[src/rtl/accelerator_vector_stream_feeder_if.sv]
// Element-stream bundle between the vector feeder (slave) and its host/consumer side (master).
// Carries the operand load port, buffer status, stream start/finish and the paired A/B element stream.
interface accelerator_vector_stream_feeder_if #(
  parameter int DATA_SIZE = 64,
  parameter int ADDR_SIZE = 4
);
  logic                 LOAD_ENABLE;
  logic [DATA_SIZE-1:0] LOAD_A_IN;
  logic [DATA_SIZE-1:0] LOAD_B_IN;
  logic                 FULL;
  logic                 EMPTY;
  logic [ADDR_SIZE:0]   COUNT;
  logic                 START;
  logic                 READY;
  logic [DATA_SIZE-1:0] LENGTH_OUT;
  logic                 ELEMENT_REQUEST;
  logic                 DATA_A_OUT_ENABLE;
  logic                 DATA_B_OUT_ENABLE;
  logic [DATA_SIZE-1:0] DATA_A_OUT;
  logic [DATA_SIZE-1:0] DATA_B_OUT;

  modport master (
    output LOAD_ENABLE, LOAD_A_IN, LOAD_B_IN, START, ELEMENT_REQUEST,
    input  FULL, EMPTY, COUNT, READY, LENGTH_OUT,
    input  DATA_A_OUT_ENABLE, DATA_B_OUT_ENABLE, DATA_A_OUT, DATA_B_OUT
  );

  modport slave (
    input  LOAD_ENABLE, LOAD_A_IN, LOAD_B_IN, START, ELEMENT_REQUEST,
    output FULL, EMPTY, COUNT, READY, LENGTH_OUT,
    output DATA_A_OUT_ENABLE, DATA_B_OUT_ENABLE, DATA_A_OUT, DATA_B_OUT
  );
endinterface

[src/rtl/accelerator_vector_stream_feeder.sv]
// Buffers up to 2**ADDR_SIZE (A,B) operand pairs and streams them, one pair per consumer request.
// Define ACCELERATOR_VECTOR_FEEDER_REPLAY_EN to retain the buffer after each stream so START replays it.
module accelerator_vector_stream_feeder #(
  parameter int DATA_SIZE = 64,
  parameter int ADDR_SIZE = 4
) (
  input logic                               CLK,
  input logic                               RST,
  accelerator_vector_stream_feeder_if.slave bus
);
  localparam int DEPTH = 2 ** ADDR_SIZE;
  localparam logic [ADDR_SIZE:0]   CNT_ONE = {{ADDR_SIZE{1'b0}}, 1'b1};
  localparam logic [ADDR_SIZE-1:0] IDX_ONE = {{(ADDR_SIZE-1){1'b0}}, 1'b1};

  typedef enum logic [1:0] {IDLE = 2'd0, STREAM = 2'd1, DONE = 2'd2} state_t;

  state_t               state_q, state_d;
  logic [ADDR_SIZE:0]   count_q;   // also the write pointer: pairs always fill from address 0
  logic [ADDR_SIZE:0]   len_q;
  logic [ADDR_SIZE-1:0] rd_idx_q;
  logic                 ready_q;
  logic                 vld_p1;
  logic [DATA_SIZE-1:0] data_a_p1, data_b_p1;
  logic [DATA_SIZE-1:0] mem_a [DEPTH];
  logic [DATA_SIZE-1:0] mem_b [DEPTH];

  logic full, last_req;
  logic load_acc, start_acc, emit, finish;

  // count_q never exceeds DEPTH, so its MSB alone marks a full buffer
  assign full     = count_q[ADDR_SIZE];
  assign last_req = ({1'b0, rd_idx_q} == (len_q - CNT_ONE));

  always_ff @(posedge CLK or posedge RST) begin
    if (RST) state_q <= IDLE;
    else     state_q <= state_d;
  end

  always_comb begin
    state_d = state_q;
    case (state_q)
      IDLE:    if (bus.START) state_d = (count_q != '0) ? STREAM : DONE;
      STREAM:  if (bus.ELEMENT_REQUEST && last_req) state_d = DONE;
      DONE:    state_d = IDLE;
      default: state_d = IDLE;
    endcase
  end

  // A START wins over a load presented in the same cycle
  always_comb begin
    load_acc  = 1'b0;
    start_acc = 1'b0;
    emit      = 1'b0;
    finish    = 1'b0;
    case (state_q)
      IDLE: begin
        start_acc = bus.START;
        load_acc  = bus.LOAD_ENABLE && !full && !bus.START;
      end
      STREAM:  emit   = bus.ELEMENT_REQUEST;
      DONE:    finish = 1'b1;
      default: ;
    endcase
  end

  always_ff @(posedge CLK or posedge RST) begin
    if (RST) begin
      count_q  <= '0;
      len_q    <= '0;
      rd_idx_q <= '0;
      ready_q  <= 1'b0;
      vld_p1   <= 1'b0;
    end else begin
      ready_q <= finish;
      vld_p1  <= emit;
      if (load_acc) count_q <= count_q + CNT_ONE;
      if (start_acc) begin
        len_q    <= count_q;
        rd_idx_q <= '0;
      end
      if (emit) rd_idx_q <= rd_idx_q + IDX_ONE;
      if (finish) begin
        rd_idx_q <= '0;
`ifdef ACCELERATOR_VECTOR_FEEDER_REPLAY_EN
        count_q  <= count_q;
`else
        count_q  <= '0;
`endif
      end
    end
  end

  // ---- stage p0 -> p1: buffer read into the output element registers ----
  always_ff @(posedge CLK or posedge RST) begin
    if (RST) begin
      data_a_p1 <= '0;
      data_b_p1 <= '0;
    end else if (emit) begin
      data_a_p1 <= mem_a[rd_idx_q];
      data_b_p1 <= mem_b[rd_idx_q];
    end
  end

  always_ff @(posedge CLK) begin
    if (load_acc) begin
      mem_a[count_q[ADDR_SIZE-1:0]] <= bus.LOAD_A_IN;
      mem_b[count_q[ADDR_SIZE-1:0]] <= bus.LOAD_B_IN;
    end
  end

  assign bus.FULL              = full;
  assign bus.EMPTY             = (count_q == '0);
  assign bus.COUNT             = count_q;
  assign bus.READY             = ready_q;
  assign bus.LENGTH_OUT        = {{(DATA_SIZE-ADDR_SIZE-1){1'b0}}, len_q};
  assign bus.DATA_A_OUT_ENABLE = vld_p1;
  assign bus.DATA_B_OUT_ENABLE = vld_p1;
  assign bus.DATA_A_OUT        = data_a_p1;
  assign bus.DATA_B_OUT        = data_b_p1;
endmodule

[src/flat_wrapper.sv]
// flat-port wrapper written by rule: the top's interface ports become plain ports
module accelerator_vector_stream_feeder_flat 
#(
  parameter int DATA_SIZE = 64,
  parameter int ADDR_SIZE = 4
)
  (CLK, RST, bus_LOAD_ENABLE, bus_LOAD_A_IN, bus_LOAD_B_IN, bus_START, bus_ELEMENT_REQUEST, bus_FULL, bus_EMPTY, bus_COUNT, bus_READY, bus_LENGTH_OUT, bus_DATA_A_OUT_ENABLE, bus_DATA_B_OUT_ENABLE, bus_DATA_A_OUT, bus_DATA_B_OUT);
  accelerator_vector_stream_feeder_if #(.DATA_SIZE(DATA_SIZE), .ADDR_SIZE(ADDR_SIZE)) bus_i ();
  input logic CLK;
  input logic RST;
  input wire logic [$bits(bus_i.LOAD_ENABLE)-1:0] bus_LOAD_ENABLE;
  input wire logic [$bits(bus_i.LOAD_A_IN)-1:0] bus_LOAD_A_IN;
  input wire logic [$bits(bus_i.LOAD_B_IN)-1:0] bus_LOAD_B_IN;
  input wire logic [$bits(bus_i.START)-1:0] bus_START;
  input wire logic [$bits(bus_i.ELEMENT_REQUEST)-1:0] bus_ELEMENT_REQUEST;
  output wire logic [$bits(bus_i.FULL)-1:0] bus_FULL;
  output wire logic [$bits(bus_i.EMPTY)-1:0] bus_EMPTY;
  output wire logic [$bits(bus_i.COUNT)-1:0] bus_COUNT;
  output wire logic [$bits(bus_i.READY)-1:0] bus_READY;
  output wire logic [$bits(bus_i.LENGTH_OUT)-1:0] bus_LENGTH_OUT;
  output wire logic [$bits(bus_i.DATA_A_OUT_ENABLE)-1:0] bus_DATA_A_OUT_ENABLE;
  output wire logic [$bits(bus_i.DATA_B_OUT_ENABLE)-1:0] bus_DATA_B_OUT_ENABLE;
  output wire logic [$bits(bus_i.DATA_A_OUT)-1:0] bus_DATA_A_OUT;
  output wire logic [$bits(bus_i.DATA_B_OUT)-1:0] bus_DATA_B_OUT;
  assign bus_i.LOAD_ENABLE = bus_LOAD_ENABLE;
  assign bus_i.LOAD_A_IN = bus_LOAD_A_IN;
  assign bus_i.LOAD_B_IN = bus_LOAD_B_IN;
  assign bus_i.START = bus_START;
  assign bus_i.ELEMENT_REQUEST = bus_ELEMENT_REQUEST;
  assign bus_FULL = bus_i.FULL;
  assign bus_EMPTY = bus_i.EMPTY;
  assign bus_COUNT = bus_i.COUNT;
  assign bus_READY = bus_i.READY;
  assign bus_LENGTH_OUT = bus_i.LENGTH_OUT;
  assign bus_DATA_A_OUT_ENABLE = bus_i.DATA_A_OUT_ENABLE;
  assign bus_DATA_B_OUT_ENABLE = bus_i.DATA_B_OUT_ENABLE;
  assign bus_DATA_A_OUT = bus_i.DATA_A_OUT;
  assign bus_DATA_B_OUT = bus_i.DATA_B_OUT;
  accelerator_vector_stream_feeder #(.DATA_SIZE(DATA_SIZE), .ADDR_SIZE(ADDR_SIZE)) u_core (.CLK(CLK), .RST(RST), .bus(bus_i));
endmodule
[config.mk]
export PLATFORM = asap7
export DESIGN_NAME = accelerator_vector_stream_feeder_flat
export DESIGN_NICKNAME = d
export VERILOG_FILES = /design/src/rtl/accelerator_vector_stream_feeder_if.sv /design/src/rtl/accelerator_vector_stream_feeder.sv /design/src/flat_wrapper.sv
export SDC_FILE = /design/constraint.sdc
export NUM_CORES = 2
export LEC_CHECK = 0
export BUFFER_PORTS_ARGS = -buffer_cell BUFx2_ASAP7_75t_R
export CORE_ASPECT_RATIO = 0.7
export CORE_MARGIN = 0.5
export CORE_UTILIZATION = 56
export CORNER = BC
export CTS_CLUSTER_SIZE = 12
export DETAILED_ROUTE_END_ITERATION = 12
export PLACE_DENSITY = 0.84
export SETUP_SLACK_MARGIN = 10.0
export SYNTH_ARGS = -nofsm -noshare
export SYNTH_HDL_FRONTEND = slang
export SYNTH_SLANG_ARGS = --single-unit
[constraint.sdc]
# times in ps, capacitances in fF
create_clock -name CLK -period 280 [get_ports CLK]
set_input_delay 28 -clock CLK [delete_from_list [all_inputs] [get_ports CLK]]
set_output_delay 28 -clock CLK [all_outputs]
set_load 2 [all_outputs]
Word level (Yosys, flattened, before mapping)

Memories as Yosys holds them, arrays and structs flattened. A register that Yosys moved wholly into a read port is not among the register bits.
Index checks and enable logic that the tools add are counted.

Flip-flop bits (word level): 18
RAM bits: 2,048
Logic and storage cells: 42
Output and inout bits: 202
Memories kept: 2
Input port bits: 133

Memories:

| memory       | words | bits a word | read ports | clocked after Yosys merged registers in | wr ports | RTL line                               | source |
|---|---|---|---|---|---|---|---|
| u_core.mem_a | 16    | 64          | 1          | 1                                       | 1        | accelerator_vector_stream_feeder.sv:24 | `logic [DATA_SIZE-1:0] mem_a [DEPTH];` |
| u_core.mem_b | 16    | 64          | 1          | 1                                       | 1        | accelerator_vector_stream_feeder.sv:25 | `logic [DATA_SIZE-1:0] mem_b [DEPTH];` |

Reductions and logical operators: 11
Add/subtract/negate cells: 3
Mux-type cells: 15
Eq/ne operators: 5

Operators with widths:

| kind                | number |
|---|---|
| $mux 4              | 3 |
| $mux 5              | 2 |
| $mux 1              | 6 |
| $mux 2              | 3 |
| $add 5x1->5 const B | 1 |
| $eq 4x5->1          | 1 |
| $logic_not 5->1     | 1 |
| $reduce_bool 5->1   | 1 |
| $sub 5x1->5 const B | 1 |
| $add 4x1->4 const B | 1 |
| $pmux 2 s2          | 1 |
| $logic_and 1x1->1   | 3 |
| $reduce_bool 3->1   | 1 |
| $eq 2x1->1 const B  | 1 |
| $eq 2x2->1 const B  | 1 |
| $logic_not 1->1     | 2 |
| $logic_not 2->1     | 1 |
| $ne 2x1->1 const B  | 1 |
| $ne 2x2->1 const B  | 1 |
| $reduce_and 2->1    | 1 |
| $reduce_bool 2->1   | 1 |

Longest topological paths before layout

Depth after elaboration: 6
Depth in mapped cells: 9
Depth with buffers taken out: 5

Least setup slack after synthesis

OpenSTA, ideal clock, no wires.

Path kind: reg2reg
From: register u_core.state_q[0]
To: memory u_core.mem_a[7][41]
Buffers on the path: 3
Clock period less this slack: 224.8 ps
Data arrival time: 209.7 ps
Setup time: 15.1 ps
Slack: 55.2 ps
Required time: 264.9 ps
Cell stages (with the launch flop): 9
Cell sequence: DFFASRHQNx1 -> NAND2x2 -> OR4x1 -> OR4x1 -> BUFx3 -> BUFx3 -> BUFx6f -> NAND2x1 -> OA21x2

Longest elaborated chain between the ends: 4

RTL lines:

| element                      | RTL line                                | source |
|---|---|---|
| from (decl)                  | accelerator_vector_stream_feeder.sv:17  | `state_t state_q, state_d;` |
| from (signal assigned)       | accelerator_vector_stream_feeder.sv:36  | `else state_q <= state_d;` |
| $logic_not 2->1              | accelerator_vector_stream_feeder.sv:55  | `case (state_q)` |
| $mux 1                       | accelerator_vector_stream_feeder.sv:55  |  |
| $mux 1                       | accelerator_vector_stream_feeder.sv:105 | `if (load_acc) begin` |
| $mux 1 (implied by the code) | accelerator_vector_stream_feeder.sv:106 | `mem_a[count_q[ADDR_SIZE-1:0]] <= bus.LOAD_A_IN;` |
| to (decl)                    | accelerator_vector_stream_feeder.sv:24  |  |

No other way between the ends.

Worst setup path in the final report

From: register u_core.state_q[1]
To: register u_core.data_a_p1[8] (netlist: u_core.bus.DATA_A_OUT[8]), read port of u_core.mem_a

Longest elaborated chain between the ends: 2

RTL lines:

| element    | RTL line                               | source |
|---|---|---|
| $eq 2x1->1 | accelerator_vector_stream_feeder.sv:55 |  |
| $mux 1     | accelerator_vector_stream_feeder.sv:55 |  |
| to (decl)  | accelerator_vector_stream_feeder.sv:23 | `logic [DATA_SIZE-1:0] data_a_p1, data_b_p1;` |

No other way between the ends.
A chain may end at the register's enable or synchronous reset.

==> impl_metrics.env <==
export IMPL_status="finished with violations"
export IMPL_violations="slew limit, setup timing"
export IMPL_port_buffers=275
export IMPL_vias=99400
export IMPL_clock_latency_ps=103
export IMPL_cts_buffers=208
export IMPL_stdcell_count=11700
export IMPL_synth_area_leaders="DFFHQNx1 (42%), AOI21x1 (8.4%), AO21x1 (7.9%)"
export IMPL_syn_area_sq_um=1430
export IMPL_fin_worst_skew_ps=11.3
export IMPL_worstSetupPathType="reg2reg"
export IMPL_dp_hpwl_um=20900
export IMPL_drt_pass1_iter_count=5
export IMPL_cp_arrival_ps=400
export IMPL_ys_flop_type="DFFHQNx1"
export IMPL_drt_iter0_drc=2433
export IMPL_worstHoldEndpoint="u_core.mem_a[0][60]$_DFFE_PP_"
export IMPL_synth_top_cell_area_share=0.417
export IMPL_diodes=0
export IMPL_cp_num_buf_inv=3
export IMPL_slew_headroom=-0.0943
export IMPL_grt_total_usage=0.146
export IMPL_cpPeakStageDelay_ps=49
export IMPL_post_route_min_period_ps=314
export IMPL_startpoint_type="flop"
export IMPL_io_pins=335
export IMPL_postLayoutCellArea_sq_um=1600
export IMPL_clk_transition_reported_paths_ps=10
export IMPL_endpoint_kind="flop"
export IMPL_hp_start="bus_LOAD_A_IN[60]"
export IMPL_fillers=10900
export IMPL_rsz0062_at_grt="true"
export IMPL_final_hold_viol_count=0
export IMPL_hold_worst_slack_ps=19.4
export IMPL_setup_slack_ps=-33.9
export IMPL_hp_class="in2reg"
export IMPL_wl_um=33300
export IMPL_fin_util=0.628
export IMPL_cellLeakagePower_nw=1150
export IMPL_die_area_sq_um=2660
export IMPL_synthTopCellsByCount="DFFHQNx1 (2048), AO21x1 (1287), NOR2x1 (1285)"
export IMPL_path_cells="BUFx3 -> INVx1 -> OR3x4 -> BUFx6f -> AO221x1"
export IMPL_grt_pass1_wl_um=50300
export IMPL_synth_top_area_cell="DFFHQNx1"
export IMPL_final_nets=11300
export IMPL_max_freq_mhz=3190
export IMPL_grt_pass1_vias=89500
export IMPL_fp_dieH_um=43.3
export IMPL_grt_max_degree=101
export IMPL_reg2reg_from="u_core.state_q[1]$_DFFE_PP0P_"
export IMPL_ys_types=36
export IMPL_crit_fanout=56
export IMPL_fin_crit_sh=1.12
export IMPL_start_util=0.563
export IMPL_gp_congestion=0.581
export IMPL_worst_slew_pin_slew_ps=350
export IMPL_rrSetupSlack_ps=-34
export IMPL_htreeDepth=4
export IMPL_synth_avg_cell_area_sq_um=0.139
export IMPL_grt_overflow=0
export IMPL_timing_rr_end="u_core.bus.DATA_A_OUT[8]$_DFFE_PP0P_"
export IMPL_area_growth_pct=11.5
export IMPL_path_delay_family="buffers and inverters"
export IMPL_place_inst=10600
export IMPL_place_area_sq_um=1440
export IMPL_ctsRootBufferMaster="BUFx16f"
export IMPL_synthCells=10300
export IMPL_vias_per_cell=8.48
export IMPL_yosysMostFrequentCell="DFFHQNx1"
export IMPL_ys_seq_area_frac=0.456
export IMPL_synthArstFlopShare=0.0665
export IMPL_route_detailed_drc=0
export IMPL_drv_slew=23
export IMPL_wire_per_inst_um=2.84
export IMPL_die_w_um=61.4
export IMPL_setup_viol=28
export IMPL_synth_seq_cells=2194
export IMPL_drive_above_1_share=0.371
export IMPL_cp_num_cells=5
export IMPL_rows=156
export IMPL_power_density_nw_per_um2=19500
export IMPL_ys_warnings_count=1
export IMPL_ant_nets=0
export IMPL_required_ps=367
export IMPL_cap_viol_max_count=0
export IMPL_cts_tree="done"
export IMPL_hold_depth=7
export IMPL_core_sq_um=2540
export IMPL_clk_path_buf_depth=4
export IMPL_ff2ff_path_depth=5
export IMPL_cpMaxStageDelayCell="AO221x1"
export IMPL_cts_sinks=2194
export IMPL_ir_drop_mv=9.50
-- cells by family (layout without fill, tap and decap cells) --
family / Yosys count / in the layout / share of synthesized area
AND/OR/NAND/NOR: 3136 / 3136 / 0.192
XOR/XNOR: 6 / 6 / 0.000672
flip-flops: 2194 / 2194 / 0.456
other: 2 / 205 / 0.0000611
AO/OA/AOI/OAI: 3734 / 3734 / 0.283
buffers and inverters: 1199 / 1974 / 0.0681
-- final cells by class --
type / instances / area, sq um / area share
Tie cell: 205 / 8.97 / 0.00562
Sequential cell: 2194 / 653 / 0.409
Clock buffer: 294 / 95.7 / 0.0599
Timing Repair inverter: 1 / 0.117 / 0.0000730
Multi-Input combinational cell: 6876 / 683 / 0.428
Timing Repair Buffer: 1521 / 133 / 0.0834
Clock inverter: 7 / 2.71 / 0.00170
Tap cell: 470 / 13.7 / 0.00858
Inverter: 151 / 7.12 / 0.00446
-- metrics by stage --
step | worst slack, ps | total power [mW] | setup TNS (ps)
after CTS | 7.94 | 31.0 | 0
after detailed placement | 10.9 | 16.2 | 0
final | -33.9 | 31.1 | -675
after global routing | -27.0 | 31.6 | -515
after floorplan | 55.2 | 15.1 | 0
after global placement | 13.5 | 16.2 | 0
-- cells in the final DEF, fill, tap and decap left out, drive strengths merged, types with 2 or more instances in the layout --
master / synthesis / layout
DFFHQN: 2048 / 2048
BUF: 1048 / 1815
NOR2: 1291 / 1291
AO21: 1287 / 1287
AND2: 1026 / 1026
AOI21: 1025 / 1025
NAND2: 785 / 785
OA21: 776 / 776
OA211: 257 / 257
OA222: 256 / 256
INV: 151 / 152
DFFASRHQN: 146 / 146
TIEHI: 1 / 146
AO221: 128 / 128
TIELO: 1 / 59
OR2: 8 / 8
AND3: 7 / 7
CKINVDC: 0 / 7
XNOR2: 5 / 5
AND5: 5 / 5
OR3: 4 / 4
OR4: 4 / 4
AND4: 3 / 3
OR5: 3 / 3
AO32: 2 / 2
OAI21: 2 / 2
-- worst min-delay path, stage by stage --
cell    delay, ps
BUFx2          10
BUFx2          12
BUFx2          12
BUFx2          12
BUFx2          12
BUFx2          24
AO21x1         21
-- worst max path at each step --
stage,from,to,slack [ps]
CTS,u_core.bus.COUNT[4]$_DFFE_PP0P_,bus_EMPTY,8
finish,u_core.state_q[1]$_DFFE_PP0P_,u_core.bus.DATA_A_OUT[8]$_DFFE_PP0P_,-34
detailed placement,u_core.rd_idx_q[0]$_DFFE_PP0P_,u_core.bus.DATA_B_OUT[48]$_DFFE_PP0P_,11
global placement,u_core.bus.COUNT[0]$_DFFE_PP0P_,u_core.mem_a[2][1]$_DFFE_PP_,13
floorplan,u_core.state_q[0]$_DFFE_PP0P_,u_core.mem_a[7][41]$_DFFE_PP_,55
global route,u_core.state_q[1]$_DFFE_PP0P_,u_core.bus.DATA_A_OUT[8]$_DFFE_PP0P_,-27
-- metal layers --
layer | wire (um) | share of wire | track usage
M2 | 11900 | 0.36 | 0.372
M3 | 15500 | 0.46 | 0.285
M4 | 5270 | 0.16 | 0.0416
M5 | 652 | 0.020 | 0.0190
M6 | 4 | 0.00012 | 0
M7 | 0 | 0 | 0
-- what timing repair did --
| item | CTS | global route |
|---|---|---|
| endpoints found under the hold margin | 2208 | 0 |
| setup endpoints to repair | 3 | 169 |
| hold buffers | 767 | 0 |
| gates resized for setup | 3 | 39 |
| pin swaps | 0 | 3 |
| setup buffers | 4 | 13 |
| cloned | 0 | 4 |
-- sequential cells by signal (all words and copies together), names as in the netlist --
| name | count |
|---|---|
| u_core.len_q | 5 |
| u_core.state_q | 2 |
| u_core.mem_b | 1024 |
| u_core.mem_a | 1024 |
| u_core.bus.READY | 1 |
| u_core.bus.DATA_A_OUT | 64 |
| u_core.rd_idx_q | 4 |
| u_core.bus.COUNT | 5 |
| u_core.bus.DATA_A_OUT_ENABLE | 1 |
| u_core.bus.DATA_B_OUT | 64 |
-- where the power goes --
part	switching [mW]	internal [mW]	leakage, nW
combinational	2.74	1.31	784
clock	4.82	10.1	98.6
sequential	0.0657	12.0	271
Power figures use the tool's default switching activity.
